**config.mk**
```make
export PLATFORM = asap7
export DESIGN_NAME = rv32_exec_stage
export DESIGN_NICKNAME = d
export VERILOG_FILES = /design/src/rtl/rv32_alu_pkg.sv /design/src/rtl/rv32_exec_pkg.sv /design/src/rtl/rv32_branch_eval.sv /design/src/rtl/rv32_int_alu.sv /design/src/rtl/rv32_exec_stage.sv
export SDC_FILE = /design/constraint.sdc
export NUM_CORES = 1
export LEC_CHECK = 0
export ABC_CLOCK_PERIOD_IN_PS = 1010
export BUFFER_PORTS_ARGS = -buffer_cell BUFx4_ASAP7_75t_R
export CORE_ASPECT_RATIO = 1.5
export CORE_MARGIN = 1
export CORE_UTILIZATION = 55
export CORNER = WC
export DETAILED_ROUTE_END_ITERATION = 16
export GPL_ROUTABILITY_DRIVEN = 0
export PLACE_DENSITY = 0.9
export SYNTH_ARGS = -nofsm -noshare
export SYNTH_HDL_FRONTEND = slang
export SYNTH_SLANG_ARGS = --single-unit
```
**constraint.sdc**
```tcl
# times in ps, capacitances in fF
create_clock -name clk -period 1010 [get_ports clk]
set_clock_uncertainty 15 [all_clocks]
set_input_delay 50.5 -clock clk [delete_from_list [all_inputs] [get_ports clk]]
set_output_delay 50.5 -clock clk [all_outputs]
set_load 3 [all_outputs]
```
**src/rtl/rv32_alu_pkg.sv**
```systemverilog
// ----------------------------------------------------------------------
// rv32_alu_pkg: base word type, ALU operation select and compare flags.
// Revision: 1.0
// ----------------------------------------------------------------------
`default_nettype none

package rv32_alu_pkg;

   typedef logic [31:0] rv32_word;

   typedef enum logic [3:0] {
      ALU_ADD  = 4'd0,
      ALU_SUB  = 4'd1,
      ALU_SUBU = 4'd2,
      ALU_AND  = 4'd3,
      ALU_OR   = 4'd4,
      ALU_XOR  = 4'd5,
      ALU_SLL  = 4'd6,
      ALU_SRL  = 4'd7,
      ALU_SRA  = 4'd8,
      ALU_SLT  = 4'd9,
      ALU_SLTU = 4'd10,
      ALU_PASB = 4'd11
   } alu_opsel_t;

   // Three-way outcome of op1 versus op2: zero (equal), negative (less), positive (greater).
   typedef enum logic [1:0] {
      CMP_Z = 2'd0,
      CMP_N = 2'd1,
      CMP_P = 2'd2
   } cmp_flags_t;

endpackage

`default_nettype wire

```
**src/rtl/rv32_exec_pkg.sv**
```systemverilog
// ----------------------------------------------------------------------
// rv32_exec_pkg: branch kinds and execute-stage instruction/result records.
// Revision: 1.0
// ----------------------------------------------------------------------
`default_nettype none

package rv32_exec_pkg;
   import rv32_alu_pkg::*;

   typedef enum logic [2:0] {
      BR_NONE = 3'd0,
      BR_EQ   = 3'd1,
      BR_NE   = 3'd2,
      BR_LT   = 3'd3,
      BR_GE   = 3'd4,
      BR_LTU  = 3'd5,
      BR_GEU  = 3'd6,
      BR_JUMP = 3'd7
   } br_kind_t;

   typedef struct packed {
      rv32_word   pc;
      rv32_word   op1;
      rv32_word   op2;
      alu_opsel_t alu_op;
      br_kind_t   br_kind;
      rv32_word   br_target;
      logic [4:0] rd;
      logic       wb_en;
      logic       epoch;
   } rv32_exec_instr;

   typedef struct packed {
      rv32_word   pc;
      rv32_word   result;
      logic [4:0] rd;
      logic       wb_en;
   } rv32_exec_result;

endpackage

`default_nettype wire

```
**src/rtl/rv32_branch_eval.sv**
```systemverilog
// ----------------------------------------------------------------------
// rv32_branch_eval: maps branch kind and ALU compare flags to a taken decision.
// Revision: 1.0
// ----------------------------------------------------------------------
`default_nettype none

module rv32_branch_eval
   import rv32_alu_pkg::*;
   import rv32_exec_pkg::*;
(
   input  br_kind_t   br_kind_i,
   input  cmp_flags_t flags_i,
   output logic       taken_o
);

   // Signedness of LT/GE is already folded into the flags by the ALU op.
   always_comb begin
      taken_o = 1'b0;
      case (br_kind_i)
         BR_NONE: taken_o = 1'b0;
         BR_EQ:   taken_o = (flags_i == CMP_Z);
         BR_NE:   taken_o = (flags_i != CMP_Z);
         BR_LT:   taken_o = (flags_i == CMP_N);
         BR_LTU:  taken_o = (flags_i == CMP_N);
         BR_GE:   taken_o = (flags_i != CMP_N);
         BR_GEU:  taken_o = (flags_i != CMP_N);
         BR_JUMP: taken_o = 1'b1;
         default: taken_o = 1'b0;
      endcase
   end

endmodule

`default_nettype wire

```
**src/rtl/rv32_int_alu.sv**
```systemverilog
// ----------------------------------------------------------------------
// rv32_int_alu: combinational RV32 integer ALU with three-way compare flags.
// Revision: 1.0
// ----------------------------------------------------------------------
`default_nettype none

module rv32_int_alu
   import rv32_alu_pkg::*;
(
   input  rv32_word   a_i,
   input  rv32_word   b_i,
   input  alu_opsel_t op_i,
   output rv32_word   result_o,
   output cmp_flags_t flags_o
);

   logic w_lt_s;
   logic w_lt_u;
   logic w_lt;

   assign w_lt_s = ($signed(a_i) < $signed(b_i));
   assign w_lt_u = (a_i < b_i);
   // Only SUBU requests an unsigned ordering; every other op orders signed.
   assign w_lt   = (op_i == ALU_SUBU) ? w_lt_u : w_lt_s;

   always_comb begin
      if (a_i == b_i) begin
         flags_o = CMP_Z;
      end else if (w_lt) begin
         flags_o = CMP_N;
      end else begin
         flags_o = CMP_P;
      end
   end

   always_comb begin
      result_o = '0;
      case (op_i)
         ALU_ADD:  result_o = a_i + b_i;
         ALU_SUB:  result_o = a_i - b_i;
         ALU_SUBU: result_o = a_i - b_i;
         ALU_AND:  result_o = a_i & b_i;
         ALU_OR:   result_o = a_i | b_i;
         ALU_XOR:  result_o = a_i ^ b_i;
         ALU_SLL:  result_o = a_i << b_i[4:0];
         ALU_SRL:  result_o = a_i >> b_i[4:0];
         ALU_SRA:  result_o = $signed(a_i) >>> b_i[4:0];
         ALU_SLT:  result_o = {31'd0, w_lt_s};
         ALU_SLTU: result_o = {31'd0, w_lt_u};
         ALU_PASB: result_o = b_i;
         default:  result_o = '0;
      endcase
   end

endmodule

`default_nettype wire

```
**src/rtl/rv32_exec_stage.sv**
```systemverilog
// ----------------------------------------------------------------------
// rv32_exec_stage: RV32 execute stage with result register, branch redirect and epoch squash.
// Revision: 1.0
// ----------------------------------------------------------------------
`default_nettype none

module rv32_exec_stage
   import rv32_alu_pkg::*;
   import rv32_exec_pkg::*;
(
   input  logic            clk,
   input  logic            rst,
   input  logic            dec_valid,
   output logic            dec_ready,
   input  rv32_exec_instr  dec_instr,
   output logic            mem_valid,
   input  logic            mem_ready,
   output rv32_exec_result mem_out,
   output logic            redirect_valid,
   output logic [31:0]     redirect_pc
);

   rv32_word        alu_result;
   cmp_flags_t      alu_flags;
   logic            br_taken;

   logic            accept;
   logic            live;
   logic            live_taken;

   logic            mem_valid_q,      mem_valid_d;
   rv32_exec_result mem_out_q,        mem_out_d;
   logic            redirect_valid_q, redirect_valid_d;
   rv32_word        redirect_pc_q,    redirect_pc_d;
   logic            cur_epoch_q,      cur_epoch_d;

   rv32_int_alu u_alu (
      .a_i      (dec_instr.op1),
      .b_i      (dec_instr.op2),
      .op_i     (dec_instr.alu_op),
      .result_o (alu_result),
      .flags_o  (alu_flags)
   );

   rv32_branch_eval u_branch_eval (
      .br_kind_i (dec_instr.br_kind),
      .flags_i   (alu_flags),
      .taken_o   (br_taken)
   );

   assign dec_ready  = !mem_valid_q || mem_ready;
   assign accept     = dec_valid && dec_ready;
   // Stale-epoch instructions are consumed but leave no architectural trace.
   assign live       = accept && (dec_instr.epoch == cur_epoch_q);
   assign live_taken = live && br_taken;

   always_comb begin
      mem_valid_d      = mem_valid_q;
      mem_out_d        = mem_out_q;
      redirect_valid_d = live_taken;
      redirect_pc_d    = redirect_pc_q;
      cur_epoch_d      = cur_epoch_q;

      if (live) begin
         mem_valid_d      = 1'b1;
         mem_out_d.pc     = dec_instr.pc;
         mem_out_d.result = alu_result;
         mem_out_d.rd     = dec_instr.rd;
         mem_out_d.wb_en  = dec_instr.wb_en;
      end else if (mem_ready) begin
         mem_valid_d = 1'b0;
      end

      if (live_taken) begin
         redirect_pc_d = dec_instr.br_target;
         cur_epoch_d   = !cur_epoch_q;
      end
   end

   always_ff @(posedge clk) begin
      if (rst) begin
         mem_valid_q      <= 1'b0;
         mem_out_q        <= '0;
         redirect_valid_q <= 1'b0;
         redirect_pc_q    <= '0;
         cur_epoch_q      <= 1'b0;
      end else begin
         mem_valid_q      <= mem_valid_d;
         mem_out_q        <= mem_out_d;
         redirect_valid_q <= redirect_valid_d;
         redirect_pc_q    <= redirect_pc_d;
         cur_epoch_q      <= cur_epoch_d;
      end
   end

   assign mem_valid      = mem_valid_q;
   assign mem_out        = mem_out_q;
   assign redirect_valid = redirect_valid_q;
   assign redirect_pc    = redirect_pc_q;

endmodule

`default_nettype wire

```
**asap7_excerpts/config.mk**
```make
# Some lines of asap7/config.mk
# A value set with ?= is a default, which the design's own settings replace.
export DONT_USE_CELLS          = *x1p*_ASAP7* *xp*_ASAP7*
export DONT_USE_CELLS          += SDF* ICG*
export PLACE_DENSITY ?= 0.60
export MIN_ROUTING_LAYER       ?= M2
export MIN_CLK_ROUTING_LAYER   ?= M4
export MAX_ROUTING_LAYER       ?= M7
```
**asap7_excerpts/tech.lef**
```lef
# Some lines of asap7/lef/asap7_tech_1x_201209.lef
LAYER M2
  TYPE ROUTING ;
  DIRECTION HORIZONTAL ;
  WIDTH 0.018 ;
  PITCH 0.045 0.036 ;
END M2
LAYER M3
  TYPE ROUTING ;
  DIRECTION VERTICAL ;
  PITCH 0.036 ;
  WIDTH 0.018 ;
END M3
LAYER M4
  TYPE ROUTING ;
  DIRECTION HORIZONTAL ;
  PITCH 0.048 ;
  WIDTH 0.024 ;
END M4
LAYER M5
  TYPE ROUTING ;
  DIRECTION VERTICAL ;
  PITCH 0.048 ;
  WIDTH 0.024 ;
END M5
LAYER M6
  TYPE ROUTING ;
  DIRECTION HORIZONTAL ;
  PITCH 0.064 ;
  WIDTH 0.032 ;
END M6
LAYER M7
  TYPE ROUTING ;
  DIRECTION VERTICAL ;
  PITCH 0.064 ;
  WIDTH 0.032 ;
  TYPE ROUTING ;
  DIRECTION VERTICAL ;
END M7
# Some lines of asap7/lef/asap7sc7p5t_28_R_1x_220121a.lef
SITE asap7sc7p5t
  CLASS CORE ;
  SIZE 0.054 BY 0.270 ;
END asap7sc7p5t
```
**asap7_excerpts/setRC.tcl**
```tcl
# Some lines of asap7/setRC.tcl
# Resistance in kohm and capacitance in fF, per um of wire. Final timing uses extracted values instead.
set_layer_rc -layer M2 -resistance 4.62311E-02 -capacitance 1.84542E-01
set_layer_rc -layer M3 -resistance 3.63251E-02 -capacitance 1.53955E-01
set_layer_rc -layer M4 -resistance 2.03083E-02 -capacitance 1.89434E-01
set_layer_rc -layer M5 -resistance 1.93005E-02 -capacitance 1.71593E-01
set_layer_rc -layer M6 -resistance 1.18619E-02 -capacitance 1.76146E-01
set_layer_rc -layer M7 -resistance 1.25311E-02 -capacitance 1.47030E-01
set_wire_rc -signal -resistance 3.23151E-02 -capacitance 1.73323E-01
set_wire_rc -clock -resistance 5.13971E-02 -capacitance 1.44549E-01
```
**asap7_excerpts/cells.lib**
```liberty
/* Parts of the Liberty data used for synthesis and timing (excerpt, values as in the source). It
   holds, for a selection of cell families, the type with the most total area after synthesis of the
   first run. Some cells of the worst setup path after layout of the first run are included. Some of
   that path's arcs have their delay table, with only the index points near the path's slews and
   loads. Where several tables fit an arc's edges, the slowest sets its delay; tables that set no
   delay on this path are left out. The other tables are samples, cut to their first index points.
   Units and nominal conditions, the same in each file, are given once. Everything else is left out.
   */
/* asap7/lib/NLDM/asap7sc7p5t_AO_RVT_SS_nldm_211120.lib.gz */
library (asap7sc7p5t_AO_RVT_SS_nldm_211120) {
  delay_model : table_lookup;
  capacitive_load_unit (1,ff);
  leakage_power_unit : "1pW";
  time_unit : "1ps";
  voltage_unit : "1V";
  input_threshold_pct_fall : 50;
  input_threshold_pct_rise : 50;
  nom_temperature : 100;
  nom_voltage : 0.63;
  output_threshold_pct_fall : 50;
  output_threshold_pct_rise : 50;
  slew_lower_threshold_pct_fall : 10;
  slew_lower_threshold_pct_rise : 10;
  slew_upper_threshold_pct_fall : 90;
  slew_upper_threshold_pct_rise : 90;
  operating_conditions (PVT_0P63V_100C) {
    process : 1;
    temperature : 100;
    voltage : 0.63;
  }
  lu_table_template (delay_template_7x7_x1) {
    variable_1 : input_net_transition;
    variable_2 : total_output_net_capacitance;
  }
  cell (AO21x1_ASAP7_75t_R) {
    area : 0.08748;
    leakage_power () {
      value : 1595.57;
    }
    pin (Y) {
      direction : output;
      function : "(A1 * A2) + (B)";
      timing () {
        related_pin : "A1";
        timing_sense : positive_unate;
        timing_type : combinational;
        cell_rise (delay_template_7x7_x1) {
          index_1 ("20, 40, 80, 160");
          index_2 ("2.88, 5.76, 11.52");
          values ( \
            "43.0214, 61.6233, 98.5143", \
            "47.4855, 66.1337, 103.036", \
            "54.1674, 73.0159, 109.924", \
            "63.6344, 82.4647, 119.665" \
          );
        }
      }
    }
    pin (A1) {
      direction : input;
      capacitance : 0.514506;
    }
    pin (A2) {
      direction : input;
      capacitance : 0.528252;
    }
    pin (B) {
      direction : input;
      capacitance : 0.529141;
    }
  }
}
/* asap7/lib/NLDM/asap7sc7p5t_INVBUF_RVT_SS_nldm_220122.lib.gz */
library (asap7sc7p5t_INVBUF_RVT_SS_nldm_211120) {
  lu_table_template (delay_template_7x7_x1) {
    variable_1 : input_net_transition;
    variable_2 : total_output_net_capacitance;
  }
  cell (BUFx2_ASAP7_75t_R) {
    area : 0.0729;
    leakage_power () {
      value : 1885.9;
    }
    pin (Y) {
      direction : output;
      function : "A";
    }
    pin (A) {
      direction : input;
      capacitance : 0.5065;
    }
  }
  cell (BUFx5_ASAP7_75t_R) {
    area : 0.11664;
    pin (Y) {
      direction : output;
      function : "A";
      timing () {
        related_pin : "A";
        timing_sense : positive_unate;
        timing_type : combinational;
        cell_fall (delay_template_7x7_x1) {
          index_1 ("20, 40");
          index_2 ("46.08, 92.16");
          values ( \
            "85.7981, 130.853", \
            "93.1997, 138.243" \
          );
        }
      }
    }
    pin (A) {
      direction : input;
      capacitance : 0.587514;
    }
  }
  cell (INVx1_ASAP7_75t_R) {
    area : 0.04374;
    pin (Y) {
      direction : output;
      function : "!A";
      timing () {
        related_pin : "A";
        timing_sense : negative_unate;
        timing_type : combinational;
        cell_fall (delay_template_7x7_x1) {
          index_1 ("40, 80");
          index_2 ("0.72, 1.44, 2.88, 5.76");
          values ( \
            "17.9629, 23.5335, 31.9242, 45.8725", \
            "24.2246, 32.2549, 44.0278, 61.344" \
          );
        }
      }
    }
    pin (A) {
      direction : input;
      capacitance : 0.578766;
    }
  }
}
/* asap7/lib/NLDM/asap7sc7p5t_OA_RVT_SS_nldm_211120.lib.gz */
library (asap7sc7p5t_OA_RVT_SS_nldm_211120) {
  lu_table_template (delay_template_7x7_x1) {
    variable_1 : input_net_transition;
    variable_2 : total_output_net_capacitance;
  }
  cell (OA211x2_ASAP7_75t_R) {
    area : 0.11664;
    leakage_power () {
      value : 2244.72;
    }
    pin (Y) {
      direction : output;
      function : "(A1 * B * C) + (A2 * B * C)";
      timing () {
        related_pin : "A2";
        timing_sense : positive_unate;
        timing_type : combinational;
        cell_fall (delay_template_7x7_x1) {
          index_1 ("20, 40, 80, 160");
          index_2 ("1.44, 2.88, 5.76");
          values ( \
            "52.4528, 58.554, 68.2722", \
            "58.2497, 64.3504, 74.0541", \
            "70.5449, 76.6304, 86.3603", \
            "88.66, 95.2225, 105.325" \
          );
        }
      }
    }
    pin (A1) {
      direction : input;
      capacitance : 0.452518;
    }
    pin (A2) {
      direction : input;
      capacitance : 0.481403;
    }
    pin (B) {
      direction : input;
      capacitance : 0.364942;
    }
    pin (C) {
      direction : input;
      capacitance : 0.375156;
    }
  }
}
/* asap7/lib/NLDM/asap7sc7p5t_SEQ_RVT_SS_nldm_220123.lib */
library (asap7sc7p5t_SEQ_RVT_SS_nldm_220123) {
  power_lut_template (passive_power_template_7x1) {
    variable_1 : input_transition_time;
  }
  cell (DFFHQNx1_ASAP7_75t_R) {
    area : 0.2916;
    leakage_power () {
      value : 3148.24;
    }
    pin (QN) {
      direction : output;
      function : "IQN";
    }
    pin (CLK) {
      direction : input;
      capacitance : 0.446638;
      internal_power () {
        when : "(!D * !QN)";
        fall_power (passive_power_template_7x1) {
          index_1 ("5, 10, 20");
          values ( \
            "0.451302, 0.449199, 0.445102" \
          );
        }
      }
    }
    pin (D) {
      direction : input;
      capacitance : 0.524726;
    }
    ff (IQN,IQNN) {
      clocked_on : "CLK";
      next_state : "!D";
    }
  }
}
/* asap7/lib/NLDM/asap7sc7p5t_SIMPLE_RVT_SS_nldm_211120.lib.gz */
library (asap7sc7p5t_SIMPLE_RVT_SS_nldm_211120) {
  lu_table_template (delay_template_7x7_x1) {
    variable_1 : input_net_transition;
    variable_2 : total_output_net_capacitance;
  }
  cell (AND3x1_ASAP7_75t_R) {
    area : 0.08748;
    pin (Y) {
      direction : output;
      function : "(A * B * C)";
      timing () {
        related_pin : "C";
        timing_sense : positive_unate;
        timing_type : combinational;
        cell_rise (delay_template_7x7_x1) {
          index_1 ("20, 40, 80");
          index_2 ("0.72, 1.44, 2.88");
          values ( \
            "37.4584, 43.3285, 53.571", \
            "41.2338, 47.1267, 57.3482", \
            "47.3412, 53.3992, 63.8947" \
          );
        }
      }
    }
    pin (A) {
      direction : input;
      capacitance : 0.548668;
    }
    pin (B) {
      direction : input;
      capacitance : 0.511133;
    }
    pin (C) {
      direction : input;
      capacitance : 0.510343;
    }
  }
  cell (FAx1_ASAP7_75t_R) {
    area : 0.20412;
    pin (CON) {
      direction : output;
      function : "(!A * !B) + (!A * !CI) + (!B * !CI)";
      timing () {
        related_pin : "CI";
        timing_sense : negative_unate;
        timing_type : combinational;
        when : "(!A * B)";
        cell_rise (delay_template_7x7_x1) {
          index_1 ("10, 20, 40");
          index_2 ("0.72, 1.44");
          values ( \
            "29.31, 38.8267", \
            "32.0129, 41.5366", \
            "38.159, 47.5405" \
          );
        }
      }
    }
    pin (SN) {
      direction : output;
      function : "(A * B * !CI) + (A * !B * CI) + (!A * B * CI) + (!A * !B * !CI)";
    }
    pin (A) {
      direction : input;
      capacitance : 1.68142;
    }
    pin (B) {
      direction : input;
      capacitance : 1.83977;
    }
    pin (CI) {
      direction : input;
      capacitance : 1.3961;
    }
  }
}
```
* Use of the excerpt's cells after synthesis of the first run
** Instances and area
- DFFHQNx1 :: count 105, area of all instances 30.618 µm²
- OA211x2 :: count 205, area of all instances 23.911 µm²
- AO21x1 :: count 228, area of all instances 19.945 µm²
- BUFx2 :: count 204, area of all instances 14.872 µm²
- INVx1 :: count 211, area of all instances 9.229 µm²
- AND3x1 :: count 51, area of all instances 4.461 µm²
- FAx1 :: count 3, area of all instances 0.612 µm²
- other types (36) :: count 1003, area of all instances 110.662 µm²
- total :: count 2010, area of all instances 214.311 µm²

* Worst setup path after layout of the first run, arc by arc
With extracted wires. A load is pins plus wire; the timer also models wire resistance, so a delay can differ from the table's value at that load.
** Launch
- Path type :: in2reg
- Arrival at the input port :: 50.5 ps
** Arcs
- BUFx4 :: arc A -> Y, edges rise -> rise, wire delay to the input 0.1 ps, input transition 0.2 ps, fanout 12, load capacitance 9.69 fF, arc delay 43.8 ps, arrival at the output 94.3 ps
- INVx1 :: arc A -> Y, edges rise -> fall, wire delay to the input 1.9 ps, input transition 47.0 ps, fanout 6, load capacitance 4.28 fF, arc delay 40.7 ps, arrival at the output 137.0 ps
- OA211x2 :: arc A2 -> Y, edges fall -> fall, wire delay to the input 0.8 ps, input transition 53.2 ps, fanout 1, load capacitance 0.66 fF, arc delay 59.0 ps, arrival at the output 196.7 ps
- AO22x1 :: arc B2 -> Y, edges fall -> fall, wire delay to the input 0.1 ps, input transition 20.3 ps, fanout 2, load capacitance 2.28 fF, arc delay 50.2 ps, arrival at the output 247.0 ps
- OA33x2 :: arc B2 -> Y, edges fall -> fall, wire delay to the input 0.4 ps, input transition 33.8 ps, fanout 2, load capacitance 1.68 fF, arc delay 64.5 ps, arrival at the output 311.9 ps
- NAND2x1 :: arc B -> Y, edges fall -> rise, wire delay to the input 0.2 ps, input transition 27.9 ps, fanout 3, load capacitance 3.38 fF, arc delay 37.8 ps, arrival at the output 349.9 ps
- AO21x1 :: arc A1 -> Y, edges rise -> rise, wire delay to the input 0.7 ps, input transition 60.7 ps, fanout 4, load capacitance 4.74 fF, arc delay 62.4 ps, arrival at the output 413.0 ps
- AO31x2 :: arc A2 -> Y, edges rise -> rise, wire delay to the input 1.4 ps, input transition 76.9 ps, fanout 4, load capacitance 3.86 fF, arc delay 55.2 ps, arrival at the output 469.5 ps
- AND3x1 :: arc C -> Y, edges rise -> rise, wire delay to the input 0.5 ps, input transition 37.4 ps, fanout 1, load capacitance 1.27 fF, arc delay 45.2 ps, arrival at the output 515.2 ps
- NOR2x1 :: arc B -> Y, edges rise -> fall, wire delay to the input 0.2 ps, input transition 27.7 ps, fanout 1, load capacitance 1.55 fF, arc delay 22.3 ps, arrival at the output 537.7 ps
- FAx1 :: arc CI -> CON, edges fall -> rise, wire delay to the input 0.1 ps, input transition 24.0 ps, fanout 2, load capacitance 1.42 fF, arc delay 42.5 ps, arrival at the output 580.3 ps
- INVx1 :: arc A -> Y, edges rise -> fall, wire delay to the input 0.1 ps, input transition 75.1 ps, fanout 2, load capacitance 1.29 fF, arc delay 29.5 ps, arrival at the output 610.0 ps
- AND3x1 :: arc B -> Y, edges fall -> fall, wire delay to the input 0.1 ps, input transition 31.1 ps, fanout 1, load capacitance 0.49 fF, arc delay 28.9 ps, arrival at the output 638.9 ps
- AO32x1 :: arc B2 -> Y, edges fall -> fall, wire delay to the input 0.0 ps, input transition 10.5 ps, fanout 1, load capacitance 0.88 fF, arc delay 45.7 ps, arrival at the output 684.6 ps
- OR4x1 :: arc A -> Y, edges fall -> fall, wire delay to the input 0.1 ps, input transition 19.9 ps, fanout 2, load capacitance 2.13 fF, arc delay 63.3 ps, arrival at the output 748.0 ps
- BUFx5 :: arc A -> Y, edges fall -> fall, wire delay to the input 0.5 ps, input transition 37.9 ps, fanout 65, load capacitance 51.90 fF, arc delay 87.6 ps, arrival at the output 836.0 ps
- NAND2x1 :: arc B -> Y, edges fall -> rise, wire delay to the input 22.0 ps, input transition 143.2 ps, fanout 1, load capacitance 0.66 fF, arc delay 38.1 ps, arrival at the output 896.2 ps
- OA211x2 :: arc B -> Y, edges rise -> rise, wire delay to the input 0.1 ps, input transition 43.7 ps, fanout 1, load capacitance 0.64 fF, arc delay 45.3 ps, arrival at the output 941.6 ps
** At the end point
- Arrival :: 941.6 ps
- Required time :: 1052.8 ps
- Path slack :: 111.2 ps

==> results of run 1 <==
-- state kept, by name (all words and copies together), names as in the netlist --
register        cells
mem_out            70
redirect_pc        32
cur_epoch_q         1
mem_valid           1
redirect_valid      1
-- critical path, delay by kind of cell --
family                     cells  cell delay [ps]
buffers and inverters          4              202
AOI/OAI and AO/OA              7              382
adders and majority gates      1               42
and+or+nand+nor                6              236
-- layout by cell type, fill, tap and decap left out, types with 22 or more instances in the layout --
cell / count
BUFx4: 250
AO21x1: 228
INVx1: 207
OA211x2: 205
AND2x2: 146
NAND2x1: 137
OA21x2: 120
DFFHQNx1: 105
OR2x2: 75
NOR2x1: 62
AO221x1: 55
AND3x1: 51
OR3x1: 50
MAJx2: 36
XNOR2x2: 36
OAI21x1: 31
AOI21x1: 23
XOR2x2: 22
-- through the flow --
stage / setup slack [ps] / std cells
CTS: 136.6 / 2231
detailed placement: 54.65 / 2216
global placement: 62.43 / 2216
global route: 105.3 / 2231
floorplan: 146.9 / 2010
finish: 111.2 / 2231
-- cells by family after synthesis --
kind of cell / synth area share (%)
compound gates: 41.15
fa+ha+maj: 2.490
flops: 14.29
xor+xnor: 4.667
simple gates: 24.21
buf+inv: 13.20
-- cell type report --
cell class	instances	share of cell area (%)
multi-input cells	1448	67.27
inverters	211	4.020
well taps	178	2.247
repair buffers	274	11.94
clock inverters	5	0.5049
flip-flops and latches	105	13.25
clock buffers	10	0.7700
-- power breakdown --
group | switching, mW | internal, mW | total [mW] | leakage (nW)
clock | 0.0354 | 0.0299 | 0.0653 | 43.2
combinational | 0.113 | 0.110 | 0.225 | 2540
sequential | 0.00471 | 0.113 | 0.118 | 286
-- layer usage --
| metal | vias up | track usage, % | part of all wire [%] |
|---|---|---|---|
| M1 | 7111 | - | - |
| M4 | 268 | 4.118 | 15 |
| M2 | 10050 | 30.92 | 28 |
| M3 | 1814 | 33.15 | 50 |
| M5 | 2 | 5.566 | 5.7 |
| M6 | 0 | 0 | 0 |
| M7 | - | 0 | 0 |
-- how the worst max path moves through the flow --
stage             startpoint               to  slack, ps  cells past startpoint
2_1_floorplan  dec_instr[80]  redirect_pc[20]        147                     20
3_3_place_gp   dec_instr[80]   redirect_pc[1]         62                     18
3_5_place_dp   dec_instr[80]   redirect_pc[0]         55                     18
4_1_cts        dec_instr[80]  redirect_pc[27]        137                     18
5_1_grt        dec_instr[80]  redirect_pc[27]        105                     18
6_report       dec_instr[80]  redirect_pc[27]        111                     18
==> results.txt, run 1 <==
wl on M2: 1795 µm
Worst EP required: 1053 ps
final worst path period need: 898.8 ps
crit path DAT: 942 ps
final-report setup violation count: 0
Fin. Hold Viols: 0
post-CTS setup buffer count: 0
R2R Setup Slk: 401 ps
1st-pass router iterations: 6
Synth top area share: 14.29%
final hold slack: 5.382 ps
CTS tree: done
syn_nets: 2159
Antenna Nets Post-Route: 0
crit-path cells: BUFx4 > INVx1 > OA211x2 > AO22x1 > OA33x2 > NAND2x1 > AO21x1 > AO31x2 > AND3x1 > NOR2x1 > FAx1 > INVx1 > AND3x1 > AO32x1 > OR4x1 > BUFx5 > NAND2x1 > OA211x2
Tcrit/Tclk final: 88.99%
TNS Setup: 0 ps
CTS resizes: 0
mean post-synth cell area: 0.1066 µm²
Async S/R FF share, synth: 0%
Sink Count: 105
M3 WL: 3175 µm
area post-placement: 228.1 µm²
Slowest cell on crit path: BUFx5
Die Y: 26.18 µm
Post-DP HPWL: 5130 µm
Pins Over Slew Limit: 0
first-pass GRT wire length: 9197 µm
final instance area: 231.0 µm²
HP Start: rst
Storage cell area: 30.62 µm²
startpoint types: primary input
hold depth: 2
CP Capture Type: flip-flop
initial drt markers: 704
Bufs on Longest Clock Path: 2
most frequent cell after synthesis: AO21x1
Synth cell types: 43
M4 WL post-DR: 975 µm
PwrDens: 1769 mW/mm²
worst hold-check path type: in -> reg
I/O pin count: 251
FF-to-FF End: redirect_pc[27]
status: finished clean
total number of vias: 19.25k
Total GRT Usage: 15.27%
Util after Layout: 59.94%
CTS buffer count: 9
CP Class: in -> reg
layout cell share with drive strength beyond 1: 47.05%
Total Wirelength: 6307 µm
register bit total from synthesis: 105
Highest Clock Rate: 1113 MHz
wire per inst: 2.827 µm
pin count of the biggest net entering global routing: 92
leading area contributor after synthesis: DFFHQNx1
Hold Buf Count CTS: 0
die area: 474.2 µm²
crit-path max cell delay: 88 ps
synthesized instance count: 2010
GRT overflow: 0
routed vias/inst: 8.628
synthesized area: 214.3 µm²
CTS H-tree lvls: 3
number of global-route vias before repair: 17.00k
total power: 0.4087 mW
Main synth FF type: DFFHQNx1
Slew Limit Headroom: 17.22%
Root Driver: BUFx8
DRC viols: 0
Die Wd: 18.12 µm
initial core utilization: 55.61%
Lkg Pwr: 2867 nW
WHS Endpoint: mem_out[11]
crit path max fanout: 65
RSZ-0062 raised after global routing: no
Layout fillers: 1932
layout net count: 2198
Tightest Pin Transition: 264.9 ps
max-cap viol count: 0
largest cells by area after synthesis: DFFHQNx1 14%, OA211x2 11%, AO21x1 9.3%
worst-skew pair later-pin latency: 81 ps
area of the multi-input gates: 155.4 µm²
CTS clk-pin slew, worst paths: 30 ps
Yosys warning count: 1
worst r2r src: cur_epoch_q
maximum vdd ir drop: 1.585 mV
Seq/Total Area, Yosys: 14.29%
core area: 385.4 µm²
R2R cell count: 7
Site Rows: 89
Ant. Diodes: 0
Layout area overhead: 7.790%
Commonest cells post-synth: 228 x AO21x1, 211 x INVx1, 205 x OA211x2
port bufs: 250
Power figures use the tool's default switching activity.
==> run 2: changes to the inputs <==
CORE_UTILIZATION = 26   (was 55)
PLACE_DENSITY = 0.56   (was 0.9)
==> run 2 against run 1 <==
Via count is 0.20% lower. Non-clock buffer count up 2. Register-to-register slack got worse by 62 ps. Sequential cell count did not move. Die area is 99% higher. Total power is 3.2% higher. Critical path depth did not move. Routed wire length up 22%. Global-route usage down 6.0 points. Utilization shrank 31 points.
==> results.txt, run 2 (synthesized netlist as in run 1, its figures left out) <==
initial core utilization: 26.32%
GRT overflow: 0
startpoint types: primary input
Slowest cell on crit path: OR4x1
Worst Setup SP: dec_instr[80]
Site Rows: 129
core area: 814.4 µm²
initial drt markers: 540
PwrDens: 1802 mW/mm²
CP Capture Type: flip-flop
CP Buf/Inv Count: 4
R2R Setup Slk: 339 ps
final-report setup violation count: 0
cell-internal power: 0.2594 mW
Slew Limit Headroom: 20.70%
final worst path period need: 901.6 ps
status: finished clean
port bufs: 250
Clk pwr share: 17.7%
Critical Path Sink: redirect_pc[0]
Die Wd: 25.44 µm
DP Worst Slack: 43.64 ps
Highest Clock Rate: 1109 MHz
hold depth: 2
Util after Layout: 28.75%
max reg flops: 70
Combinational Power Share: 54.3%
wl on M2: 2460 µm
Pins Over Slew Limit: 0
post-CTS setup buffer count: 0
crit-path max cell delay: 77 ps
Layout area overhead: 9.246%
Tcrit/Tclk final: 89.27%
1st-pass router iterations: 5
Sw Ratio: 37.81%
R2R cell count: 9
Total Wirelength: 7678 µm
sw power: 0.1595 mW
Reg power frac: 28.0%
DRC viols: 0
CP Class: in -> reg
Hold Buf Count CTS: 0
Total GRT Usage: 9.286%
Placed Cells: 2298
Ant. Diodes: 0
CTS buffer count: 9
routed vias/inst: 8.302
die area: 945.4 µm²
worst hold-check path type: in -> reg
total power: 0.4218 mW
max-cap viol count: 0
number of global-route vias before repair: 16.75k
wire per inst: 3.318 µm
Die Y: 37.16 µm
commonest cells after routing, fill and taps aside: 249 x BUFx4, 228 x AO21x1, 207 x INVx1
worst r2r src: mem_valid
RSZ-0062 raised after global routing: no
fin cells: 2314
CTS tree: done
FF-to-FF End: mem_out[32]
maximum vdd ir drop: 0.7212 mV
crit path DAT: 946 ps
CTS clk-pin slew, worst paths: 31 ps
Sink Count: 105
Fin. Hold Viols: 0
M3 WL: 3941 µm
I/O pin count: 251
Root Driver: BUFx8
crit path max fanout: 64
TNS Setup: 0 ps
most common cell after layout, fill and taps aside: BUFx4
CTS resizes: 0
layout net count: 2200
layout cell share with drive strength beyond 1: 47.13%
CP Depth: 18
crit-path cells: BUFx4 > INVx1 > OA211x2 > AO22x1 > OA33x2 > NAND2x1 > AO21x1 > AO31x2 > AND3x1 > NOR2x1 > FAx1 > INVx1 > AND3x1 > AO32x1 > OR4x1 > BUFx6f > NAND2x1 > OA211x2
Layout fillers: 3818
CTS H-tree lvls: 3
Worst EP required: 1055 ps
fin worst setup slack: 108.4 ps
Tightest Pin Transition: 253.8 ps
worst-skew pair later-pin latency: 83 ps
pin count of the biggest net entering global routing: 79
Bufs on Longest Clock Path: 2
first-pass GRT wire length: 10690 µm
top cell family by delay on the critical path: compound AO/OA/AOI/OAI gates
total number of vias: 19.21k
Antenna Nets Post-Route: 0
Lkg Pwr: 2885 nW
M4 WL post-DR: 831 µm
Post-DP HPWL: 6292 µm
## run 2: how the worst min path moves through the flow
stage / from / endpoint
finish: rst / mem_valid
global route: dec_instr[18] / redirect_pc[11]
CTS: rst / mem_valid
detailed placement: mem_out[11] / mem_out[11]
global placement: mem_out[12] / mem_out[12]
floorplan: rst / mem_out[6]
## run 2: per-stage QoR
| stage | hold slack (ps) | instance area (µm²) |
|---|---|---|
| 6_report | 4.033 | 234.1 |
| 4_1_cts | 0.7972 | 234.1 |
| 5_1_grt | 2.259 | 234.1 |
| 2_1_floorplan | 32.03 | 214.3 |
| 3_5_place_dp | 72.83 | 230.7 |
| 3_3_place_gp | 72.85 | 230.7 |
## run 2: worst reg2reg max path: stages, from the launching register on
cell and delay (ps):
DFFHQNx1 89, OR2x2 54, NAND3x1 81, AO21x1 116, AOI211x1 56, OA211x2 68
OA211x2 63, OA21x2 32, OA211x2 54, AOI211x1 22
## run 2: power by group through the flow
stage / Combinational, mW / Clock (mW) / Sequential, mW
floorplan: 0.182 / 0 / 0.121
global placement: 0.227 / 0 / 0.122
detailed placement: 0.227 / 0 / 0.122
CTS: 0.228 / 0.0765 / 0.118
global route: 0.237 / 0.0796 / 0.118
finish: 0.229 / 0.0749 / 0.118
## run 2: final cells by class
cell class / count / area (µm²) / share of cell area [%]
multi-input combinational: 1448 / 155.4 / 66.37
sequential: 105 / 30.62 / 13.08
clock inverter: 5 / 1.268 / 0.5418
timing repair buffer: 276 / 27.91 / 11.92
clock buffer: 11 / 2.129 / 0.9092
inverter: 211 / 9.287 / 3.967
tap: 258 / 7.523 / 3.213
## run 2: per-layer routing
layer  GRT usage [%]  vias to the layer above  share of wire [%]
M6                 0                        0              0.052
M3             20.46                     1376                 51
M5             3.553                        4                5.7
M2             17.96                    10530                 32
M7                 0                        -                  0
M1                 -                     7115                  -
M4             2.926                      186                 11
